Note: the PDK is modified. The flow below ran on IHP SG13G2 with a modified .lib file, in which the cells' delays, pin capacitances and power were randomly rescaled. The results are therefore not those of the original IHP SG13G2. The other PDK files (.lef, .gds, wire RC) are unchanged.

File: src/rtl/disp_pkg.sv
// -----------------------------------------------------------------------------
// disp_pkg
// Shared definitions for the display colour adapter:
//   - disp_mode_t : colour mode encoding (pass / greyscale / invert / reserved)
//   - LUMA_*      : integer luma weights, summing to 2**LUMA_SHIFT
//   - BAYER       : 4x4 ordered-dither threshold matrix (values 0..15)
//   - bayer_thr() : threshold lookup by row/column
// -----------------------------------------------------------------------------
package disp_pkg;

    // The reserved code 3 behaves exactly like MODE_PASS.
    typedef enum logic [1:0] {
        MODE_PASS = 2'd0,
        MODE_GREY = 2'd1,
        MODE_INV  = 2'd2,
        MODE_RSVD = 2'd3
    } disp_mode_t;

    // luma = (5r + 9g + 2b) >> 4; the weights sum to 16, so the sum fits in
    // channel width + LUMA_SHIFT bits and the shifted result never overflows.
    localparam int LUMA_R     = 5;
    localparam int LUMA_G     = 9;
    localparam int LUMA_B     = 2;
    localparam int LUMA_SHIFT = 4;

    // Classic 4x4 Bayer matrix, indexed [row][col].
    localparam logic [3:0] BAYER [4][4] = '{
        '{4'd0,  4'd8,  4'd2,  4'd10},
        '{4'd12, 4'd4,  4'd14, 4'd6 },
        '{4'd3,  4'd11, 4'd1,  4'd9 },
        '{4'd15, 4'd7,  4'd13, 4'd5 }
    };

    function automatic logic [3:0] bayer_thr(input logic [1:0] row,
                                             input logic [1:0] col);
        return BAYER[row][col];
    endfunction

endpackage

File: src/rtl/disp_chan_conv.sv
// -----------------------------------------------------------------------------
// disp_chan_conv
// Combinational width conversion of one colour channel.
//   BPC_OUT >  BPC_IN : input bits repeated MSB-first until the output is full
//   BPC_OUT == BPC_IN : pass through
//   BPC_OUT <  BPC_IN : truncation to the top bits, or, with DISP_DITHER_EN
//                       defined, ordered dither with saturation
// Ports:
//   chan  in  BPC_IN   channel value
//   thr   in  4        raw Bayer threshold (0..15), only used when dithering
//   conv  out BPC_OUT  converted channel value
// Optional feature macro: DISP_DITHER_EN
// -----------------------------------------------------------------------------
module disp_chan_conv #(
    parameter int BPC_IN  = 5,
    parameter int BPC_OUT = 8
) (
    input  logic [BPC_IN-1:0]  chan,
    input  logic [3:0]         thr,
    output logic [BPC_OUT-1:0] conv
);

    if (BPC_OUT > BPC_IN) begin : g_expand
        // Output bit i (counted from the MSB) takes input bit (i mod BPC_IN),
        // also counted from the MSB: 5->8 gives {c, c[4:2]}.
        for (genvar i = 0; i < BPC_OUT; i++) begin : g_bit
            assign conv[BPC_OUT-1-i] = chan[BPC_IN-1-(i % BPC_IN)];
        end
        logic unused_thr;
        assign unused_thr = ^thr;

    end else if (BPC_OUT == BPC_IN) begin : g_equal
        assign conv = chan;
        logic unused_thr;
        assign unused_thr = ^thr;

    end else begin : g_reduce
        localparam int D = BPC_IN - BPC_OUT;

`ifdef DISP_DITHER_EN
        // Threshold rescaled from the 0..15 range to the D discarded bits so
        // it never exceeds 2**D - 1.
        logic [D-1:0]      t_s;
        logic [BPC_IN:0]   sum;
        logic [BPC_OUT:0]  q;

        if (D <= 4) begin : g_tdown
            assign t_s = D'(thr >> (4 - D));
        end else begin : g_tup
            assign t_s = {thr, {(D-4){1'b0}}};
        end

        // One extra bit holds the carry; a set carry bit means the rounded
        // value reached 2**BPC_OUT and must saturate to all ones.
        assign sum  = {1'b0, chan} + (BPC_IN+1)'(t_s);
        assign q    = (BPC_OUT+1)'(sum >> D);
        assign conv = q[BPC_OUT] ? {BPC_OUT{1'b1}} : q[BPC_OUT-1:0];
`else
        assign conv = chan[BPC_IN-1:D];
        logic unused_bits;
        assign unused_bits = ^{thr, chan[D-1:0]};
`endif
    end

endmodule

File: src/rtl/disp_colr_adapt.sv
// -----------------------------------------------------------------------------
// disp_colr_adapt
// Display colour adapter: per-frame colour mode (pass / greyscale / invert)
// followed by per-channel width conversion from BPC_IN to BPC_OUT bits.
// Position, enable and frame pulse travel through the same two register
// stages as the colour, so every output lags its input by exactly 2 cycles.
//
// Parameters:
//   BPC_IN   input bits per channel  (1..12)
//   BPC_OUT  output bits per channel (1..12), BPC_IN - BPC_OUT <= 8
//   CORDW    signed coordinate width
// Ports:
//   clk_pix, rst_pix                pixel clock, synchronous active-high reset
//   mode                            requested colour mode, latched at in_frame
//   in_x, in_y, in_de, in_frame     input timing
//   in_r, in_g, in_b                input colour (BPC_IN)
//   out_x, out_y, out_de, out_frame timing delayed by 2 cycles
//   out_r, out_g, out_b             converted colour (BPC_OUT), 0 in blanking
// Optional feature macro: DISP_DITHER_EN (ordered dither on width reduction)
// -----------------------------------------------------------------------------
module disp_colr_adapt
    import disp_pkg::*;
#(
    parameter int BPC_IN  = 5,
    parameter int BPC_OUT = 8,
    parameter int CORDW   = 16
) (
    input  logic                    clk_pix,
    input  logic                    rst_pix,
    input  logic [1:0]              mode,
    input  logic signed [CORDW-1:0] in_x,
    input  logic signed [CORDW-1:0] in_y,
    input  logic                    in_de,
    input  logic                    in_frame,
    input  logic [BPC_IN-1:0]       in_r,
    input  logic [BPC_IN-1:0]       in_g,
    input  logic [BPC_IN-1:0]       in_b,
    output logic signed [CORDW-1:0] out_x,
    output logic signed [CORDW-1:0] out_y,
    output logic                    out_de,
    output logic                    out_frame,
    output logic [BPC_OUT-1:0]      out_r,
    output logic [BPC_OUT-1:0]      out_g,
    output logic [BPC_OUT-1:0]      out_b
);

    localparam int LW = BPC_IN + LUMA_SHIFT;

    // Frame-level state
    disp_mode_t mode_q;
    logic [1:0] fc;

    // Stage 1: mode-transformed pixel at input depth
    logic signed [CORDW-1:0] s1_x, s1_y;
    logic                    s1_de, s1_frame;
    logic [BPC_IN-1:0]       s1_r, s1_g, s1_b;

    // Stage 1 combinational transform
    disp_mode_t        eff_mode;
    logic [LW-1:0]     luma_sum;
    logic [BPC_IN-1:0] luma;
    logic [BPC_IN-1:0] xf_r, xf_g, xf_b;

    // Stage 2 combinational conversion
    logic [3:0]         thr;
    logic [BPC_OUT-1:0] conv_r, conv_g, conv_b;

    // -------------------------------------------------------------------------
    // Stage 1 transform
    // -------------------------------------------------------------------------
    always_comb begin
        // NOTE: every variable gets a value on every path through this block
        // (defaults first, default arm in the case) so no latch is inferred.
        xf_r = in_r;
        xf_g = in_g;
        xf_b = in_b;

        // The frame-start pixel already uses the mode requested with it.
        eff_mode = in_frame ? disp_mode_t'(mode) : mode_q;

        luma_sum = LW'(LUMA_R) * LW'(in_r)
                 + LW'(LUMA_G) * LW'(in_g)
                 + LW'(LUMA_B) * LW'(in_b);
        luma     = BPC_IN'(luma_sum >> LUMA_SHIFT);

        case (eff_mode)
            MODE_GREY: begin
                xf_r = luma;
                xf_g = luma;
                xf_b = luma;
            end
            MODE_INV: begin
                xf_r = ~in_r;
                xf_g = ~in_g;
                xf_b = ~in_b;
            end
            default: ;  // MODE_PASS and the reserved code leave colour as is
        endcase
    end

    // -------------------------------------------------------------------------
    // Frame state and stage 1 registers
    // -------------------------------------------------------------------------
    // NOTE: sequential state uses non-blocking assignments only, so every
    // register samples pre-edge values regardless of statement order.
    always_ff @(posedge clk_pix) begin
        // NOTE: the reset is synchronous and clears every register of the
        // pipeline, so the first two post-reset outputs are all zero.
        if (rst_pix) begin
            mode_q   <= MODE_PASS;
            fc       <= '0;
            s1_x     <= '0;
            s1_y     <= '0;
            s1_de    <= 1'b0;
            s1_frame <= 1'b0;
            s1_r     <= '0;
            s1_g     <= '0;
            s1_b     <= '0;
        end else begin
            if (in_frame) begin
                mode_q <= disp_mode_t'(mode);
                fc     <= fc + 2'd1;
            end
            s1_x     <= in_x;
            s1_y     <= in_y;
            s1_de    <= in_de;
            s1_frame <= in_frame;
            s1_r     <= xf_r;
            s1_g     <= xf_g;
            s1_b     <= xf_b;
        end
    end

    // -------------------------------------------------------------------------
    // Stage 2 width conversion
    // -------------------------------------------------------------------------
    // fc has already advanced when the frame-start pixel sits in stage 1, so
    // the whole frame, including its first pixel, shares one dither phase.
    // XOR-ing the position with the frame count shifts the pattern each frame.
    assign thr = bayer_thr(s1_y[1:0] ^ {2{fc[1]}}, s1_x[1:0] ^ {2{fc[0]}});

    disp_chan_conv #(.BPC_IN(BPC_IN), .BPC_OUT(BPC_OUT)) u_conv_r (
        .chan (s1_r),
        .thr  (thr),
        .conv (conv_r)
    );

    disp_chan_conv #(.BPC_IN(BPC_IN), .BPC_OUT(BPC_OUT)) u_conv_g (
        .chan (s1_g),
        .thr  (thr),
        .conv (conv_g)
    );

    disp_chan_conv #(.BPC_IN(BPC_IN), .BPC_OUT(BPC_OUT)) u_conv_b (
        .chan (s1_b),
        .thr  (thr),
        .conv (conv_b)
    );

    // -------------------------------------------------------------------------
    // Stage 2 registers (outputs)
    // -------------------------------------------------------------------------
    always_ff @(posedge clk_pix) begin
        if (rst_pix) begin
            out_x     <= '0;
            out_y     <= '0;
            out_de    <= 1'b0;
            out_frame <= 1'b0;
            out_r     <= '0;
            out_g     <= '0;
            out_b     <= '0;
        end else begin
            out_x     <= s1_x;
            out_y     <= s1_y;
            out_de    <= s1_de;
            out_frame <= s1_frame;
            // Colour is blanked while enable is low; timing still propagates.
            out_r     <= s1_de ? conv_r : '0;
            out_g     <= s1_de ? conv_g : '0;
            out_b     <= s1_de ? conv_b : '0;
        end
    end

endmodule

File: config.mk
export PLATFORM = ihp-sg13g2
export DESIGN_NAME = disp_colr_adapt
export DESIGN_NICKNAME = d
export VERILOG_FILES = /design/src/rtl/disp_pkg.sv /design/src/rtl/disp_chan_conv.sv /design/src/rtl/disp_colr_adapt.sv
export SDC_FILE = /design/constraint.sdc
export NUM_CORES = 1
export LEC_CHECK = 0
export ABC_AREA = 1
export BUFFER_PORTS_ARGS = -buffer_cell sg13g2_buf_2
export CAP_MARGIN = 25
export CORE_MARGIN = 25
export CORE_UTILIZATION = 48
export DETAILED_ROUTE_END_ITERATION = 6
export GPL_ROUTABILITY_DRIVEN = 0
export GPL_TIMING_DRIVEN = 0
export LIB_FILES = /design/modified/sg13g2_stdcell_typ_1p20V_25C.lib
export PLACE_DENSITY = 0.77
export SLEW_MARGIN = 20
export SYNTH_ARGS = -nofsm -noshare
export SYNTH_HDL_FRONTEND = slang
export SYNTH_SLANG_ARGS = --single-unit
File: constraint.sdc
create_clock -name clk_pix -period 1.1 [get_ports clk_pix]
set_input_delay 0.165 -clock clk_pix [delete_from_list [all_inputs] [get_ports clk_pix]]
set_output_delay 0.165 -clock clk_pix [all_outputs]
set_load 0.05 [all_outputs]
File: ihp-sg13g2_excerpts/config.mk
# Excerpt of ihp-sg13g2/config.mk
# The design's config.mk overrides what is set with ?=.
export DONT_USE_CELLS += \
sg13g2_lgcp_1 \
sg13g2_sighold \
sg13g2_slgcp_1 \
sg13g2_dfrbp_2
export IO_PLACER_V ?= Metal2
export IO_PLACER_H ?= Metal3
export MIN_ROUTING_LAYER    ?= Metal2
export MAX_ROUTING_LAYER    ?= Metal5
File: ihp-sg13g2_excerpts/tech.lef
# Excerpt of ihp-sg13g2/lef/sg13g2_tech.lef
LAYER Metal1
  TYPE ROUTING ;
  DIRECTION HORIZONTAL ;
  PITCH 0.42 ;
  WIDTH 0.16 ;
END Metal1
LAYER Metal2
  TYPE ROUTING ;
  DIRECTION VERTICAL ;
  PITCH 0.48 ;
  WIDTH 0.20 ;
END Metal2
LAYER Metal3
  TYPE ROUTING ;
  DIRECTION HORIZONTAL ;
  PITCH 0.42 ;
  WIDTH 0.20 ;
END Metal3
LAYER Metal4
  TYPE ROUTING ;
  DIRECTION VERTICAL ;
  PITCH 0.48 ;
  WIDTH 0.20 ;
END Metal4
LAYER Metal5
  TYPE ROUTING ;
  DIRECTION HORIZONTAL ;
  PITCH 0.42 ;
  WIDTH 0.20 ;
END Metal5
# Excerpt of ihp-sg13g2/lef/sg13g2_stdcell.lef
SITE CoreSite
  CLASS CORE ;
  SIZE 0.48 BY 3.78 ;
END CoreSite
File: ihp-sg13g2_excerpts/setRC.tcl
# Excerpt of ihp-sg13g2/setRC.tcl
# kohm/um and pF/um, for estimates until the routed wires are extracted.
set_layer_rc -layer Metal2 -resistance 2.53519E-03 -capacitance 1.69121E-04
set_layer_rc -layer Metal3 -resistance 1.54329E-03 -capacitance 1.82832E-04
set_layer_rc -layer Metal4 -resistance 6.31424E-04 -capacitance 1.66454E-04
set_layer_rc -layer Metal5 -resistance 6.84051E-04 -capacitance 8.57431E-05
set_wire_rc -signal -resistance 2.07259E-03 -capacitance 1.73072E-04
set_wire_rc -clock -resistance 2.48603E-03 -capacitance 1.44812E-04
File: ihp-sg13g2_excerpts/modified/cells.lib
/* Modified .lib (not the original IHP SG13G2 values) */
/* Excerpt of the modified library that the flow read. It holds, for a selection of cell families,
   the type with the most total area after synthesis (run 1). It also covers part of the worst setup
   path after synthesis (run 1). Delay tables are given for some arcs of that path, cut to the rows
   and columns near its slews and loads. Where several tables fit an arc's edges, the slowest sets
   its delay; tables that set no delay on this path are left out. Further tables are examples, with
   their first few index points only. Other cells, attributes and tables are omitted. */
/* /design/modified/sg13g2_stdcell_typ_1p20V_25C.lib (modified) */
library (sg13g2_stdcell_typ_1p20V_25C) {
  delay_model : table_lookup;
  capacitive_load_unit (1,pf);
  leakage_power_unit : "1pW";
  time_unit : "1ns";
  voltage_unit : "1V";
  nom_voltage : 1.2;
  power_lut_template (POWER_7x7ds1) {
    variable_1 : input_transition_time;
    variable_2 : total_output_net_capacitance;
  }
  lu_table_template (TIMING_DELAY_7x7ds1) {
    variable_1 : input_net_transition;
    variable_2 : total_output_net_capacitance;
  }
  power_lut_template (passive_POWER_7x1ds1) {
    variable_1 : input_transition_time;
  }
  cell (sg13g2_a21oi_1) {
    area : 9.072;
    cell_leakage_power : 116.767;
    pin (Y) {
      direction : "output";
      function : "!((A1*A2)+B1)";
      max_capacitance : 0.3;
      timing () {
        related_pin : "A1";
        timing_sense : negative_unate;
        timing_type : combinational;
        cell_rise (TIMING_DELAY_7x7ds1) {
          index_1 ("0.0186, 0.0966");
          index_2 ("0.001, 0.0234, 0.039");
          values ( \
            "0.0464411, 0.176916, 0.266049", \
            "0.0719213, 0.20905, 0.298603" \
          );
        }
      }
    }
    pin (A1) {
      direction : "input";
      capacitance : 0.00277281;
      rise_capacitance : 0.00274705;
      fall_capacitance : 0.00279857;
    }
    pin (A2) {
      direction : "input";
      capacitance : 0.00280553;
      rise_capacitance : 0.00284815;
      fall_capacitance : 0.00276291;
    }
    pin (B1) {
      direction : "input";
      capacitance : 0.00264803;
      rise_capacitance : 0.0027129;
      fall_capacitance : 0.00258317;
    }
  }
  cell (sg13g2_and2_1) {
    area : 9.072;
    cell_leakage_power : 79.8138;
    pin (X) {
      direction : "output";
      function : "(A*B)";
      max_capacitance : 0.3;
      timing () {
        related_pin : "A";
        timing_sense : positive_unate;
        timing_type : combinational;
        cell_rise (TIMING_DELAY_7x7ds1) {
          index_1 ("0.0186, 0.0966, 0.174");
          index_2 ("0.001, 0.0234, 0.039");
          values ( \
            "0.0430934, 0.0878033, 0.11621", \
            "0.0640167, 0.109359, 0.137717", \
            "0.0777472, 0.123627, 0.152131" \
          );
        }
      }
      internal_power () {
        related_pin : "B";
        rise_power (POWER_7x7ds1) {
          index_1 ("0.0186, 0.0966, 0.174");
          index_2 ("0.001, 0.0234");
          values ( \
            "0.00707219, 0.00743644", \
            "0.00684907, 0.00717514", \
            "0.00680842, 0.00708023" \
          );
        }
      }
    }
    pin (A) {
      direction : "input";
      capacitance : 0.00203405;
      rise_capacitance : 0.0020355;
      fall_capacitance : 0.00203259;
    }
    pin (B) {
      direction : "input";
      capacitance : 0.0020289;
      rise_capacitance : 0.0020716;
      fall_capacitance : 0.00198619;
    }
  }
  cell (sg13g2_buf_1) {
    area : 7.2576;
    cell_leakage_power : 58.468;
    pin (X) {
      direction : "output";
      function : "A";
      max_capacitance : 0.3;
      timing () {
        related_pin : "A";
        timing_sense : positive_unate;
        timing_type : combinational;
        cell_rise (TIMING_DELAY_7x7ds1) {
          index_1 ("0.0186, 0.0966, 0.174");
          index_2 ("0.001, 0.0234, 0.039");
          values ( \
            "0.0328026, 0.0761079, 0.104868", \
            "0.054763, 0.0984905, 0.127298", \
            "0.0685001, 0.112714, 0.141466" \
          );
        }
      }
    }
    pin (A) {
      direction : "input";
      capacitance : 0.00194652;
      rise_capacitance : 0.00197175;
      fall_capacitance : 0.00192128;
    }
  }
  cell (sg13g2_dfrbpq_1) {
    area : 48.9888;
    cell_leakage_power : 581.988;
    pin (Q) {
      direction : "output";
      function : "IQ";
      max_capacitance : 0.3;
      timing () {
        related_pin : "CLK";
        timing_sense : non_unate;
        timing_type : rising_edge;
        cell_rise (TIMING_DELAY_7x7ds1) {
          index_1 ("0.0186, 0.0966, 0.174");
          index_2 ("0.001, 0.0234");
          values ( \
            "0.173506, 0.245927", \
            "0.21521, 0.288269", \
            "0.243703, 0.316628" \
          );
        }
      }
    }
    pin (CLK) {
      direction : "input";
      capacitance : 0.00301895;
      rise_capacitance : 0.00323659;
      fall_capacitance : 0.00276504;
      internal_power () {
        rise_power (passive_POWER_7x1ds1) {
          index_1 ("0.0186, 0.0966");
          values ( \
            "0.00927931, 0.00895482" \
          );
        }
      }
    }
    pin (D) {
      direction : "input";
      capacitance : 0.00154739;
      rise_capacitance : 0.00153639;
      fall_capacitance : 0.00155839;
    }
    pin (RESET_B) {
      direction : "input";
      capacitance : 0.00554446;
      rise_capacitance : 0.00555528;
      fall_capacitance : 0.00553543;
    }
    ff (IQ,IQN) {
      clear : "RESET_B'";
      clocked_on : "CLK";
      next_state : "D";
    }
  }
  cell (sg13g2_inv_1) {
    area : 5.4432;
    cell_leakage_power : 55.4428;
    pin (Y) {
      direction : "output";
      function : "!(A)";
      max_capacitance : 0.3;
    }
    pin (A) {
      direction : "input";
      capacitance : 0.00329757;
      rise_capacitance : 0.00335708;
      fall_capacitance : 0.00323807;
    }
  }
  cell (sg13g2_inv_2) {
    area : 7.2576;
    pin (Y) {
      direction : "output";
      function : "!(A)";
      max_capacitance : 0.6;
      timing () {
        related_pin : "A";
        timing_sense : negative_unate;
        timing_type : combinational;
        cell_fall (TIMING_DELAY_7x7ds1) {
          index_1 ("0.0186, 0.0966, 0.174");
          index_2 ("0.001, 0.0468");
          values ( \
            "0.0131501, 0.0544668", \
            "0.0260058, 0.0891092", \
            "0.0326513, 0.114904" \
          );
        }
      }
    }
    pin (A) {
      direction : "input";
      capacitance : 0.00652611;
      rise_capacitance : 0.00664286;
      fall_capacitance : 0.00640935;
    }
  }
  cell (sg13g2_nand2_1) {
    area : 7.2576;
    cell_leakage_power : 72.3086;
    pin (Y) {
      direction : "output";
      function : "!(A*B)";
      max_capacitance : 0.3;
      internal_power () {
        related_pin : "B";
        rise_power (POWER_7x7ds1) {
          index_1 ("0.0186, 0.0966, 0.174");
          index_2 ("0.001, 0.0234");
          values ( \
            "0.00186061, 0.00200133", \
            "0.0017151, 0.00187149", \
            "0.00182606, 0.00181267" \
          );
        }
      }
    }
    pin (A) {
      direction : "input";
      capacitance : 0.00274163;
      rise_capacitance : 0.00278126;
      fall_capacitance : 0.00270201;
    }
    pin (B) {
      direction : "input";
      capacitance : 0.00282921;
      rise_capacitance : 0.00294123;
      fall_capacitance : 0.00271719;
    }
  }
  cell (sg13g2_nand2_2) {
    area : 10.8864;
    pin (Y) {
      direction : "output";
      function : "!(A*B)";
      max_capacitance : 0.6;
      timing () {
        related_pin : "B";
        timing_sense : negative_unate;
        timing_type : combinational;
        cell_fall (TIMING_DELAY_7x7ds1) {
          index_1 ("0.0186, 0.0966");
          index_2 ("0.001, 0.0468");
          values ( \
            "0.0271672, 0.10788", \
            "0.046458, 0.137824" \
          );
        }
      }
    }
    pin (A) {
      direction : "input";
      capacitance : 0.00531204;
      rise_capacitance : 0.00540001;
      fall_capacitance : 0.00522408;
    }
    pin (B) {
      direction : "input";
      capacitance : 0.00542747;
      rise_capacitance : 0.00565469;
      fall_capacitance : 0.00520025;
    }
  }
  cell (sg13g2_nor2_1) {
    area : 7.2576;
    cell_leakage_power : 61.3634;
    pin (Y) {
      direction : "output";
      function : "!(A+B)";
      max_capacitance : 0.3;
      timing () {
        related_pin : "A";
        timing_sense : negative_unate;
        timing_type : combinational;
        cell_rise (TIMING_DELAY_7x7ds1) {
          index_1 ("0.0186, 0.0966");
          index_2 ("0.001, 0.0234");
          values ( \
            "0.0343973, 0.141792", \
            "0.0538007, 0.167313" \
          );
        }
      }
    }
    pin (A) {
      direction : "input";
      capacitance : 0.00270621;
      rise_capacitance : 0.00268084;
      fall_capacitance : 0.00273157;
    }
    pin (B) {
      direction : "input";
      capacitance : 0.00259796;
      rise_capacitance : 0.00266357;
      fall_capacitance : 0.00253235;
    }
  }
  cell (sg13g2_o21ai_1) {
    area : 9.072;
    cell_leakage_power : 121.574;
    pin (Y) {
      direction : "output";
      function : "!((A1+A2)*B1)";
      max_capacitance : 0.3;
      timing () {
        related_pin : "A2";
        timing_sense : negative_unate;
        timing_type : combinational;
        cell_rise (TIMING_DELAY_7x7ds1) {
          index_1 ("0.0186, 0.0966");
          index_2 ("0.001, 0.0234, 0.039");
          values ( \
            "0.0415235, 0.153618, 0.229853", \
            "0.0624072, 0.178914, 0.255398" \
          );
        }
      }
    }
    pin (A1) {
      direction : "input";
      capacitance : 0.00269724;
      rise_capacitance : 0.00277134;
      fall_capacitance : 0.00262314;
    }
    pin (A2) {
      direction : "input";
      capacitance : 0.00267248;
      rise_capacitance : 0.00282203;
      fall_capacitance : 0.00252293;
    }
    pin (B1) {
      direction : "input";
      capacitance : 0.0025677;
      rise_capacitance : 0.0026397;
      fall_capacitance : 0.00249571;
    }
  }
  cell (sg13g2_tiehi) {
    area : 7.2576;
    cell_leakage_power : 54.0015;
    pin (L_HI) {
      direction : "output";
      function : "1";
    }
  }
  cell (sg13g2_xnor2_1) {
    area : 14.5152;
    cell_leakage_power : 132.442;
    pin (Y) {
      direction : "output";
      function : "!(A^B)";
      max_capacitance : 0.3;
      timing () {
        related_pin : "B";
        timing_sense : positive_unate;
        timing_type : combinational;
        when : "A";
        cell_fall (TIMING_DELAY_7x7ds1) {
          index_1 ("0.0186, 0.0966");
          index_2 ("0.001, 0.0234, 0.039");
          values ( \
            "0.0561131, 0.127288, 0.176913", \
            "0.0810872, 0.154144, 0.203941" \
          );
        }
      }
    }
    pin (A) {
      direction : "input";
      capacitance : 0.00607153;
      rise_capacitance : 0.00610738;
      fall_capacitance : 0.00603569;
    }
    pin (B) {
      direction : "input";
      capacitance : 0.00549537;
      rise_capacitance : 0.00551838;
      fall_capacitance : 0.00547237;
    }
  }
}
The following results are with the modified .lib, not the original.
=== Cells and area after synthesis (run 1), for the excerpt's cell types ===
{| class="wikitable"
|+ Cells by type
! library cell !! number !! area of all instances (sq um)
|-
| dfrbpq_1 || 100 || 4898.9
|-
| and2_1 || 74 || 671.3
|-
| nand2_1 || 39 || 283.0
|-
| nor2_1 || 30 || 217.7
|-
| o21ai_1 || 21 || 190.5
|-
| xnor2_1 || 12 || 174.2
|-
| buf_1 || 20 || 145.2
|-
| nand2_2 || 12 || 130.6
|-
| inv_1 || 23 || 125.2
|-
| a21oi_1 || 7 || 63.5
|-
| inv_2 || 3 || 21.8
|-
| tiehi || 1 || 7.3
|-
| types not in the excerpt (12) || 62 || 647.7
|-
| all cells || 404 || 7576.9
|}

=== Cell delays on the worst setup path before layout (run 1) ===
OpenSTA, ideal clock, no wires.

* Path type: input-to-reg
* Input arrival: 0.1650 ns

{| class="wikitable"
|+ Arcs
! library cell !! arc !! edge in and out !! slew at the input (ns) !! fanout !! load capacitance (pF) !! cell delay (ns) !! output arrival (ns)
|-
| inv_2 || A to Y || rise to fall || 0.0000 || 4 || 0.0166 || 0.0224 || 0.1874
|-
| nand2_2 || A to Y || fall to rise || 0.0210 || 1 || 0.0028 || 0.0191 || 0.2065
|-
| nand3_1 || A to Y || rise to fall || 0.0147 || 4 || 0.0101 || 0.0793 || 0.2858
|-
| nand2_1 || A to Y || fall to rise || 0.0861 || 2 || 0.0059 || 0.0478 || 0.3336
|-
| nand2_1 || B to Y || rise to fall || 0.0382 || 1 || 0.0055 || 0.0490 || 0.3826
|-
| xnor2_1 || B to Y || fall to fall || 0.0365 || 3 || 0.0136 || 0.1022 || 0.4848
|-
| xnor2_1 || B to Y || fall to fall || 0.0791 || 2 || 0.0052 || 0.0892 || 0.5740
|-
| o21ai_1 || A2 to Y || fall to rise || 0.0474 || 2 || 0.0084 || 0.0869 || 0.6609
|-
| xor2_1 || B to X || rise to rise || 0.0862 || 2 || 0.0085 || 0.1135 || 0.7744
|-
| nand2_2 || B to Y || rise to fall || 0.0787 || 3 || 0.0100 || 0.0594 || 0.8338
|-
| nand2_2 || A to Y || fall to rise || 0.0433 || 1 || 0.0054 || 0.0271 || 0.8609
|-
| nand2_2 || A to Y || rise to fall || 0.0254 || 2 || 0.0073 || 0.0353 || 0.8962
|-
| nand2_2 || A to Y || fall to rise || 0.0286 || 1 || 0.0054 || 0.0239 || 0.9201
|-
| nand2_2 || A to Y || rise to fall || 0.0256 || 3 || 0.0081 || 0.0369 || 0.9570
|-
| nand2_1 || A to Y || fall to rise || 0.0382 || 1 || 0.0020 || 0.0253 || 0.9823
|-
| and2_1 || A to X || rise to rise || 0.0190 || 1 || 0.0015 || 0.0443 || 1.0265
|}

* Data arrival time: 1.0265 ns
* Required time: 0.9738 ns
* Path slack: -0.0528 ns

The following results are with the modified .lib, not the original.
==> metrics.csv, run 1 <==
metric,value,unit
fin crit period,1.122,ns
clock tree buffer depth,2,
DRC errors left,0,
site row count,32,
Vias/cell,4.477,
I/O Buffers,109,
die span in y,175.6,um
Crit Path Class,input port to flip-flop,
net switching power,0.001427,W
Flop pwr share,62.2,%
Max Clk Rate,890.9,MHz
CP max FO,4,
Clock Root Buffer,buf_4,
DP HPWL,10.59,mm
"commonest non-fill, non-tap cell in the layout",buf_2,
Synth area leaders,"dfrbpq_1, and2_1, nand2_1",
worst ir drop on vdd,0.01145,V
worst slew pin tran,0.1458,ns
status,"complete, but fails checks",
setup slack after layout,-0.02241,ns
final net count,716,
Pleak,325.5,nW
pre-CTS WS,-0.2598,ns
WP depth,17,
CP Data Arrival Time,1.19,ns
Sw Ratio,20.39,%
critical path capture point type,flip-flop,
violated checks,"max-fanout violations, negative setup slack",
layout overhead on the synthesized area,35.70,%
combinational share of power,12.5,%
drt total wl,13.22,mm
worst endpoint required time,1.17,ns
Mapped Cells,404,
initial core utilization,50.19,%
Ys Warns,1,
WP buf/inv,2,
vias in the first global route,2921,
Setup crit start kind,input port,
Detail Route Antenna Nets,0,
Critical Path Max Stage Delay,0.13,ns
clock-pin slew on the worst setup and hold paths,0.02,ns
Pwr per Cell Area,680.6,nW/um^2
count of cells along the worst register-to-register path,8,
TritonCTS clock tree,done,
top cell type's share of synthesized area,64.66,%
first-pass GRT wire length,19.26,mm
TAP cells,0,
"Setup violations, final",6,
first-pass detailed-route iteration total,4,
all-layer global routing usage,5.702,%
max cap viols,0,
Ports,111,
wire length per cell,19.64,um
Main synth FF type,dfrbpq_1,
utilization after layout,68.11,%
synthesized flop and latch total,100,
Post-Syn Area,7577,um^2
Mean Syn Cell Area,18.75,um^2
Starting DRT DRC Count,128,
Hold Crit Class,input port to flip-flop,
CTS HTree Levels,4,
RSZ-0062 raised after global routing,true,
"CP delay by family, top",simple AND/OR/NAND/NOR gates,
Layout Skew,0.003497,ns
cell taking the most area after synthesis,dfrbpq_1,
clock insertion delay at the later pin of the skew report,0.20,ns
CTS buffer count,17,
layout cell share with drive strength beyond 1,28.08,%
"Slowest-stage cell, CP",xor2_1,
# fillers,728,
"commonest non-fill, non-tap cells in the layout","buf_2, dfrbpq_1, tiehi",
WHS,0.07908,ns
max-fanout violation count,1,
Vias,3013,
initial antenna violation count,0,
total gr overflow,0,
chip width,175.6,um
sequential fraction of the synthesis area,64.66,%
final number of hold-violating endpoints,0,
cts hold-fix bufs,0,
period utilization,102.0,%
Max Slew Vio Count,0,
Int Power,0.005571,W
Worst Hold Depth,2,
Cell variety after synth,24,
Most common cell on crit path,nand2_2,
core area,15100,um^2
die area,30850,um^2
clock network power share,25.3,%
# clock sinks,100,
crit path cell chain,buf_16 > nand2_2 > nand3_1 > buf_1 > nand2_2 > nand3_1 > nand2_1 > xor2_1 > xor2_1 > xor2_1 > nand2_2 > nand2_2 > nand2_2 > nand2_2 > nand2_2 > nand2_2 > and2_1,
Max-slew headroom,94.18,%
Inserted Diodes,0,
largest net degree at the start of global routing,17,
## worst paths after layout
| kind | slack [ns] | start | end |
|---|---|---|---|
| setup reg to reg | 0.05 | mode_q[0]$_SDFF_PP0_ | s1_g[3]$_SDFF_PP0_ |
| setup / recovery | -0.02 | in_r[2] | s1_b[4]$_SDFF_PP0_ |
| hold reg to reg | 0.25 | s1_y[1]$_SDFF_PP0_ | out_y[1]$_SDFF_PP0_ |
| hold / removal | 0.08 | in_x[4] | s1_x[4]$_SDFF_PP0_ |
## registers in the layout (all words and copies together) (netlist names)
register	flops
s1_b	5
s1_r	5
s1_de	1
out_b	5
mode_q	2
out_de	1
out_y	16
s1_y	16
out_g	5
s1_g	5
s1_x	16
out_x	16
out_r	5
out_frame	1
s1_frame	1
## cells in the mapped netlist, types with 6 or more instances
cell,count
inv_1,23
nand2_2,12
nand2_1,39
a21oi_1,7
nor2b_1,16
nand3_1,13
nor2_1,30
nor3_1,7
and2_1,74
o21ai_1,21
xor2_1,6
xnor2_1,12
buf_1,20
dfrbpq_1,100
## power groups by stage
| stage | clock network [W] | logic [W] | registers [W] |
|---|---|---|---|
| after global routing | 0.00197 | 0.000975 | 0.00436 |
| after global placement | 0 | 0.000744 | 0.00438 |
| after detailed placement | 0 | 0.000772 | 0.00438 |
| final | 0.00177 | 0.000874 | 0.00435 |
| after floorplan | 0 | 0.000480 | 0.00448 |
| after CTS | 0.00184 | 0.000798 | 0.00435 |
## worst reg2reg max path, stage by stage (launching register included)
cell	delay (ns)
dfrbpq_1	0.18
o21ai_1	0.11
nand2_1	0.16
nand2_1	0.14
inv_1	0.06
buf_1	0.09
o21ai_1	0.07
nor2b_2	0.09
nor2_2	0.02
## stage by stage
step / power [W] / setup TNS, ns / instances / instance area [um^2]
2_1_floorplan: 0.004955 / -0.3160 / 503 / 8299
3_3_place_gp: 0.005120 / -2.498 / 612 / 9288
3_5_place_dp: 0.005152 / -3.139 / 623 / 9368
4_1_cts: 0.006989 / 0 / 660 / 9996
5_1_grt: 0.007310 / -0.8743 / 673 / 10280
6_report: 0.006998 / -0.07877 / 673 / 10280
## logic make-up after synthesis
group                     count (synthesis)  share of synthesized area, %
AOI/OAI and AO/OA                        30                         3.663
xor gates and xnor gates                 18                         3.448
buffers and inverters                    46                         3.855
DFF                                     100                         64.66
other                                     1                       0.09579
and+or+nand+nor                         209                         24.28
## timing repair
| item | in CTS | in global routing |
|---|---|---|
| endpoints found under the hold margin | 0 | 0 |
| resized for setup | 0 | 33 |
| endpoints found under the setup margin | 9 | 15 |
| setup buffers | 8 | 14 |
| pin swaps | 8 | 22 |
## area by class of cell
type	instances	area, um^2	share of cell area, %
Timing Repair Buffer	141	1315	12.79
Inverter	26	174.2	1.694
Tie cell	100	725.8	7.058
Buffer	20	145.2	1.412
Clock buffer	29	566.1	5.506
Sequential cell	100	4899	47.64
Multi-Input combinational cell	257	2457	23.89
## per-layer routing
metal	track usage [%]	wire length, um	up-vias
Metal4	0	299	0
Metal2	15.13	7662	1196
Metal3	8.427	5254	56
Metal5	0	0	-
Metal1	-	-	1761
No activity file was read; power rests on OpenSTA's default activity.
==> run 2, diff against run 1 <==
Settings changed: REMOVE_ABC_BUFFERS from default to 1.
The following results are with the modified .lib, not the original.
==> metrics.csv, run 2 (synthesis results as in run 1) <==
metric,value,unit
layout cell share with drive strength beyond 1,29.32,%
Pleak,319.2,nW
DP HPWL,10.72,mm
CTS buffer count,17,
pre-CTS WS,-0.3154,ns
clock insertion delay at the later pin of the skew report,0.20,ns
Critical Path Start,in_r[4],
worst ir drop on vdd,0.01144,V
layout overhead on the synthesized area,36.04,%
I/O Buffers,110,
total power,0.007078,W
utilization after layout,68.28,%
CP max FO,3,
R2R setup slack,0.04,ns
# fillers,755,
CTS HTree Levels,4,
cts hold-fix bufs,0,
DRC errors left,0,
status,"complete, but fails checks",
TritonCTS clock tree,done,
initial antenna violation count,0,
Ports,111,
count of cells along the worst register-to-register path,12,
largest net degree at the start of global routing,17,
die span in y,175.6,um
clock tree buffer depth,2,
TAP cells,0,
initial core utilization,50.19,%
violated checks,"max-fanout violations, negative setup slack",
origin of the critical flop-to-flop path,mode_q[1]$_SDFF_PP0_,
Crit Path Class,input port to flip-flop,
Vias,3019,
worst endpoint required time,1.17,ns
# clock sinks,100,
chip width,175.6,um
"commonest non-fill, non-tap cells in the layout","buf_2, dfrbpq_1, tiehi",
Vias/cell,4.493,
Pwr per Cell Area,686.7,nW/um^2
period utilization,107.1,%
critical path capture point type,flip-flop,
die area,30850,um^2
site row count,32,
all-layer global routing usage,5.877,%
Max-slew headroom,94.82,%
Setup crit start kind,input port,
Hold Crit Class,input port to flip-flop,
vias in the first global route,3031,
drt total wl,13.63,mm
Starting DRT DRC Count,138,
worst r2r dst,s1_r[3]$_SDFF_PP0_,
max-fanout violation count,1,
fin crit period,1.178,ns
setup slack after layout,-0.07799,ns
"Setup violations, final",12,
"commonest non-fill, non-tap cell in the layout",buf_2,
final net count,715,
wire length per cell,20.29,um
Detail Route Antenna Nets,0,
CP Data Arrival Time,1.25,ns
Inserted Diodes,0,
Max Clk Rate,848.9,MHz
Max Slew Vio Count,0,
clock-pin slew on the worst setup and hold paths,0.02,ns
CP Capture Point,s1_b[4]$_SDFF_PP0_,
first-pass detailed-route iteration total,4,
core area,15100,um^2
max cap viols,0,
first-pass GRT wire length,20.17,mm
RSZ-0062 raised after global routing,true,
final number of hold-violating endpoints,0,
final setup TNS,-0.5245,ns
worst slew pin tran,0.1299,ns
Clock Root Buffer,buf_4,
total gr overflow,0,
WHS,0.07815,ns
Layout Skew,0.003488,ns
-- run 2: cell count changes in the layout (fill, tap and decap cells not counted), sizes merged --
cell / change
buf: -1
-- run 2: repair_timing --
item	4_1_cts	5_1_grt
gates resized for setup	12	27
setup endpoints to repair	12	15
setup buffers	21	13
pin swaps	20	29
-- run 2: cell type report --
cell class	instances	area [um^2]	share of cell area, %
Clock buffer	29	566.1	5.492
Inverter	26	159.7	1.549
Multi-Input combinational cell	257	2471	23.97
Sequential cell	100	4899	47.53
Tie cell	100	725.8	7.041
Timing Repair Buffer	160	1486	14.42
-- run 2: critical path, stage by stage --
cell and delay, ns:
buf_2 0.05, nand3_1 0.08, buf_2 0.06, nand3_1 0.05, nand2_2 0.06, o21ai_1 0.07
buf_2 0.07, xor2_1 0.10, nand2_1 0.07, nand2_2 0.05, nor2_2 0.03, o21ai_1 0.06
buf_2 0.06, nand2_2 0.05, nand2_2 0.03, nand2_2 0.04, nand2_2 0.03, nand2_2 0.05
nand2_1 0.03, and2_1 0.05
-- run 2: worst min path at each step --
stage	startpoint	to	cells past startpoint
CTS	in_y[14]	s1_y[14]$_SDFF_PP0_	2
detailed placement	s1_x[1]$_SDFF_PP0_	out_x[1]$_SDFF_PP0_	1
global placement	s1_x[4]$_SDFF_PP0_	out_x[4]$_SDFF_PP0_	1
finish	in_y[14]	s1_y[14]$_SDFF_PP0_	2
global route	in_y[1]	s1_y[1]$_SDFF_PP0_	2
floorplan	rst_pix	s1_b[3]$_SDFF_PP0_	1
-- run 2: power by group --
part	total, W	internal [W]	switching [W]
Sequential	0.00435	0.00433	0.0000245
Combinational	0.000928	0.000329	0.000599
Clock	0.00180	0.000932	0.000864
Total	0.00708	0.00559	0.00149
-- run 2: metrics by stage --
stage	instances	cell area, um^2
2_1_floorplan	483	8150
3_3_place_gp	593	9148
3_5_place_dp	612	9286
4_1_cts	662	10060
5_1_grt	672	10310
6_report	672	10310
-- run 2: layer usage --
metal | up-vias | global-route usage [%] | routed length (um)
Metal2 | 1220 | 16.07 | 8321
Metal3 | 43 | 8.315 | 5099
Metal4 | 0 | 0 | 212
Metal1 | 1756 | - | -
Metal5 | - | 0 | 0
==> run 3, diff against run 2 <==
Clock period 1.1 ns to 0.95 ns, I/O delays scaled along.
The following results are with the modified .lib, not the original.
==> metrics.csv, run 3 (synthesis results as in run 1) <==
metric,value,unit
Setup crit start kind,input port,
Flop pwr share,61.3,%
I/O Buffers,110,
Metal4 Routed Length,277,um
max cap viols,0,
status,"complete, but fails checks",
# clock sinks,100,
die area,30850,um^2
Starting DRT DRC Count,156,
Detail Route Antenna Nets,0,
critical path capture point type,flip-flop,
Max Clk Rate,873.4,MHz
all-layer global routing usage,5.934,%
wl on Metal2,8.305,mm
Ports,111,
post-placement cell count,612,
DRC errors left,0,
core area,15100,um^2
CTS buffer count,17,
violated checks,"max-fanout violations, negative setup slack",
wire length per cell,20.24,um
combinational share of power,13.4,%
max-fanout violation count,1,
first-pass detailed-route iteration total,4,
Hold Crit Class,input port to flip-flop,
period utilization,120.5,%
"non-filler cells, final",679,
Clock Root Buffer,buf_4,
clock-pin slew on the worst setup and hold paths,0.02,ns
TAP cells,0,
initial antenna violation count,0,
final number of hold-violating endpoints,0,
DP HPWL,10.72,mm
first-pass GRT wire length,20.35,mm
Int Power,0.006489,W
drt total wl,13.74,mm
"Setup violations, final",15,
Inserted Diodes,0,
CP max FO,4,
Vias,3062,
CP Data Arrival Time,1.22,ns
vias in the first global route,3039,
setup slack after layout,-0.1949,ns
chip width,175.6,um
pre-CTS WS,-0.4429,ns
Crit Path Class,input port to flip-flop,
initial core utilization,50.19,%
die span in y,175.6,um
WHS,0.05565,ns
layout cell share with drive strength beyond 1,30.34,%
largest net degree at the start of global routing,17,
utilization after layout,68.86,%
"commonest non-fill, non-tap cell in the layout",buf_2,
TritonCTS clock tree,done,
clock insertion delay at the later pin of the skew report,0.20,ns
cts hold-fix bufs,0,
worst endpoint required time,1.02,ns
final instance area,10390,um^2
fin crit period,1.145,ns
Sw Ratio,21.12,%
Metal3 routed WL,5.161,mm
Max-slew headroom,94.68,%
net switching power,0.001737,W
layout overhead on the synthesized area,37.19,%
Vias/cell,4.510,
final net count,722,
placed cell area,9286,um^2
worst ir drop on vdd,0.01324,V
site row count,32,
Pwr per Cell Area,791.4,nW/um^2
Pleak,318.5,nW
worst slew pin tran,0.1334,ns
Layout Skew,0.003489,ns
"commonest non-fill, non-tap cells in the layout","buf_2, dfrbpq_1, tiehi",
total gr overflow,0,
RSZ-0062 raised after global routing,true,
clock tree buffer depth,2,
Max Slew Vio Count,0,
clock network power share,25.3,%
CTS HTree Levels,4,
==> run 3: area by class of cell <==
type,instances,area [um^2]
Clock buffer,29,566.1
Timing Repair Buffer,167,1542
Inverter,26,163.3
Sequential cell,100,4899
Multi-Input combinational cell,257,2498
Tie cell,100,725.8
Fill cell,734,4701
==> run 3: power by group through the flow <==
stage	combinational [W]	clock [W]	sequential, W
final	0.00110	0.00208	0.00504
after global routing	0.00122	0.00231	0.00505
after CTS	0.00102	0.00215	0.00504
after detailed placement	0.000901	0	0.00507
after floorplan	0.000527	0	0.00520
after global placement	0.000856	0	0.00507
==> run 3: timing repair <==
item / CTS / global route
resized for setup: 27 / 21
endpoints found under the setup margin: 15 / 15
setup buffers: 31 / 13
pin swaps: 24 / 29
==> run 3: routing by layer <==
| layer | global-route usage (%) | vias up | share of wire [%] |
|---|---|---|---|
| Metal2 | 16.30 | 1235 | 60 |
| Metal3 | 8.337 | 57 | 38 |
| Metal1 | - | 1770 | - |
| Metal4 | 0 | 0 | 2.0 |
| Metal5 | 0 | - | 0 |
==> run 3: through the flow <==
step	setup TNS (ns)	power [W]
floorplan	-2.423	0.005726
global placement	-20.61	0.005923
detailed placement	-5.702	0.005973
CTS	-1.241	0.008210
global route	-3.146	0.008583
finish	-2.270	0.008227
==> run 3: worst max-delay path, cell delays in order <==
cell	delay [ns]
buf_2	0.06
xnor2_1	0.08
nand2b_2	0.10
nand2_2	0.05
xnor2_1	0.07
buf_2	0.06
xnor2_1	0.09
o21ai_1	0.12
xor2_1	0.14
nand2_2	0.07
nand2_2	0.03
nand2_2	0.04
nand2_2	0.03
nand2_2	0.05
nand2_1	0.03
and2_1	0.05
==> run 3: worst paths after layout <==
check,start,to,slack [ns],cells past startpoint
worst max-delay path,in_g[2],s1_b[4]$_SDFF_PP0_,-0.19,16
worst min-delay path,in_y[14],s1_y[14]$_SDFF_PP0_,0.06,2
worst max register to register,mode_q[1]$_SDFF_PP0_,s1_r[3]$_SDFF_PP0_,-0.08,12
worst min register to register,s1_y[9]$_SDFF_PP0_,out_y[9]$_SDFF_PP0_,0.25,1
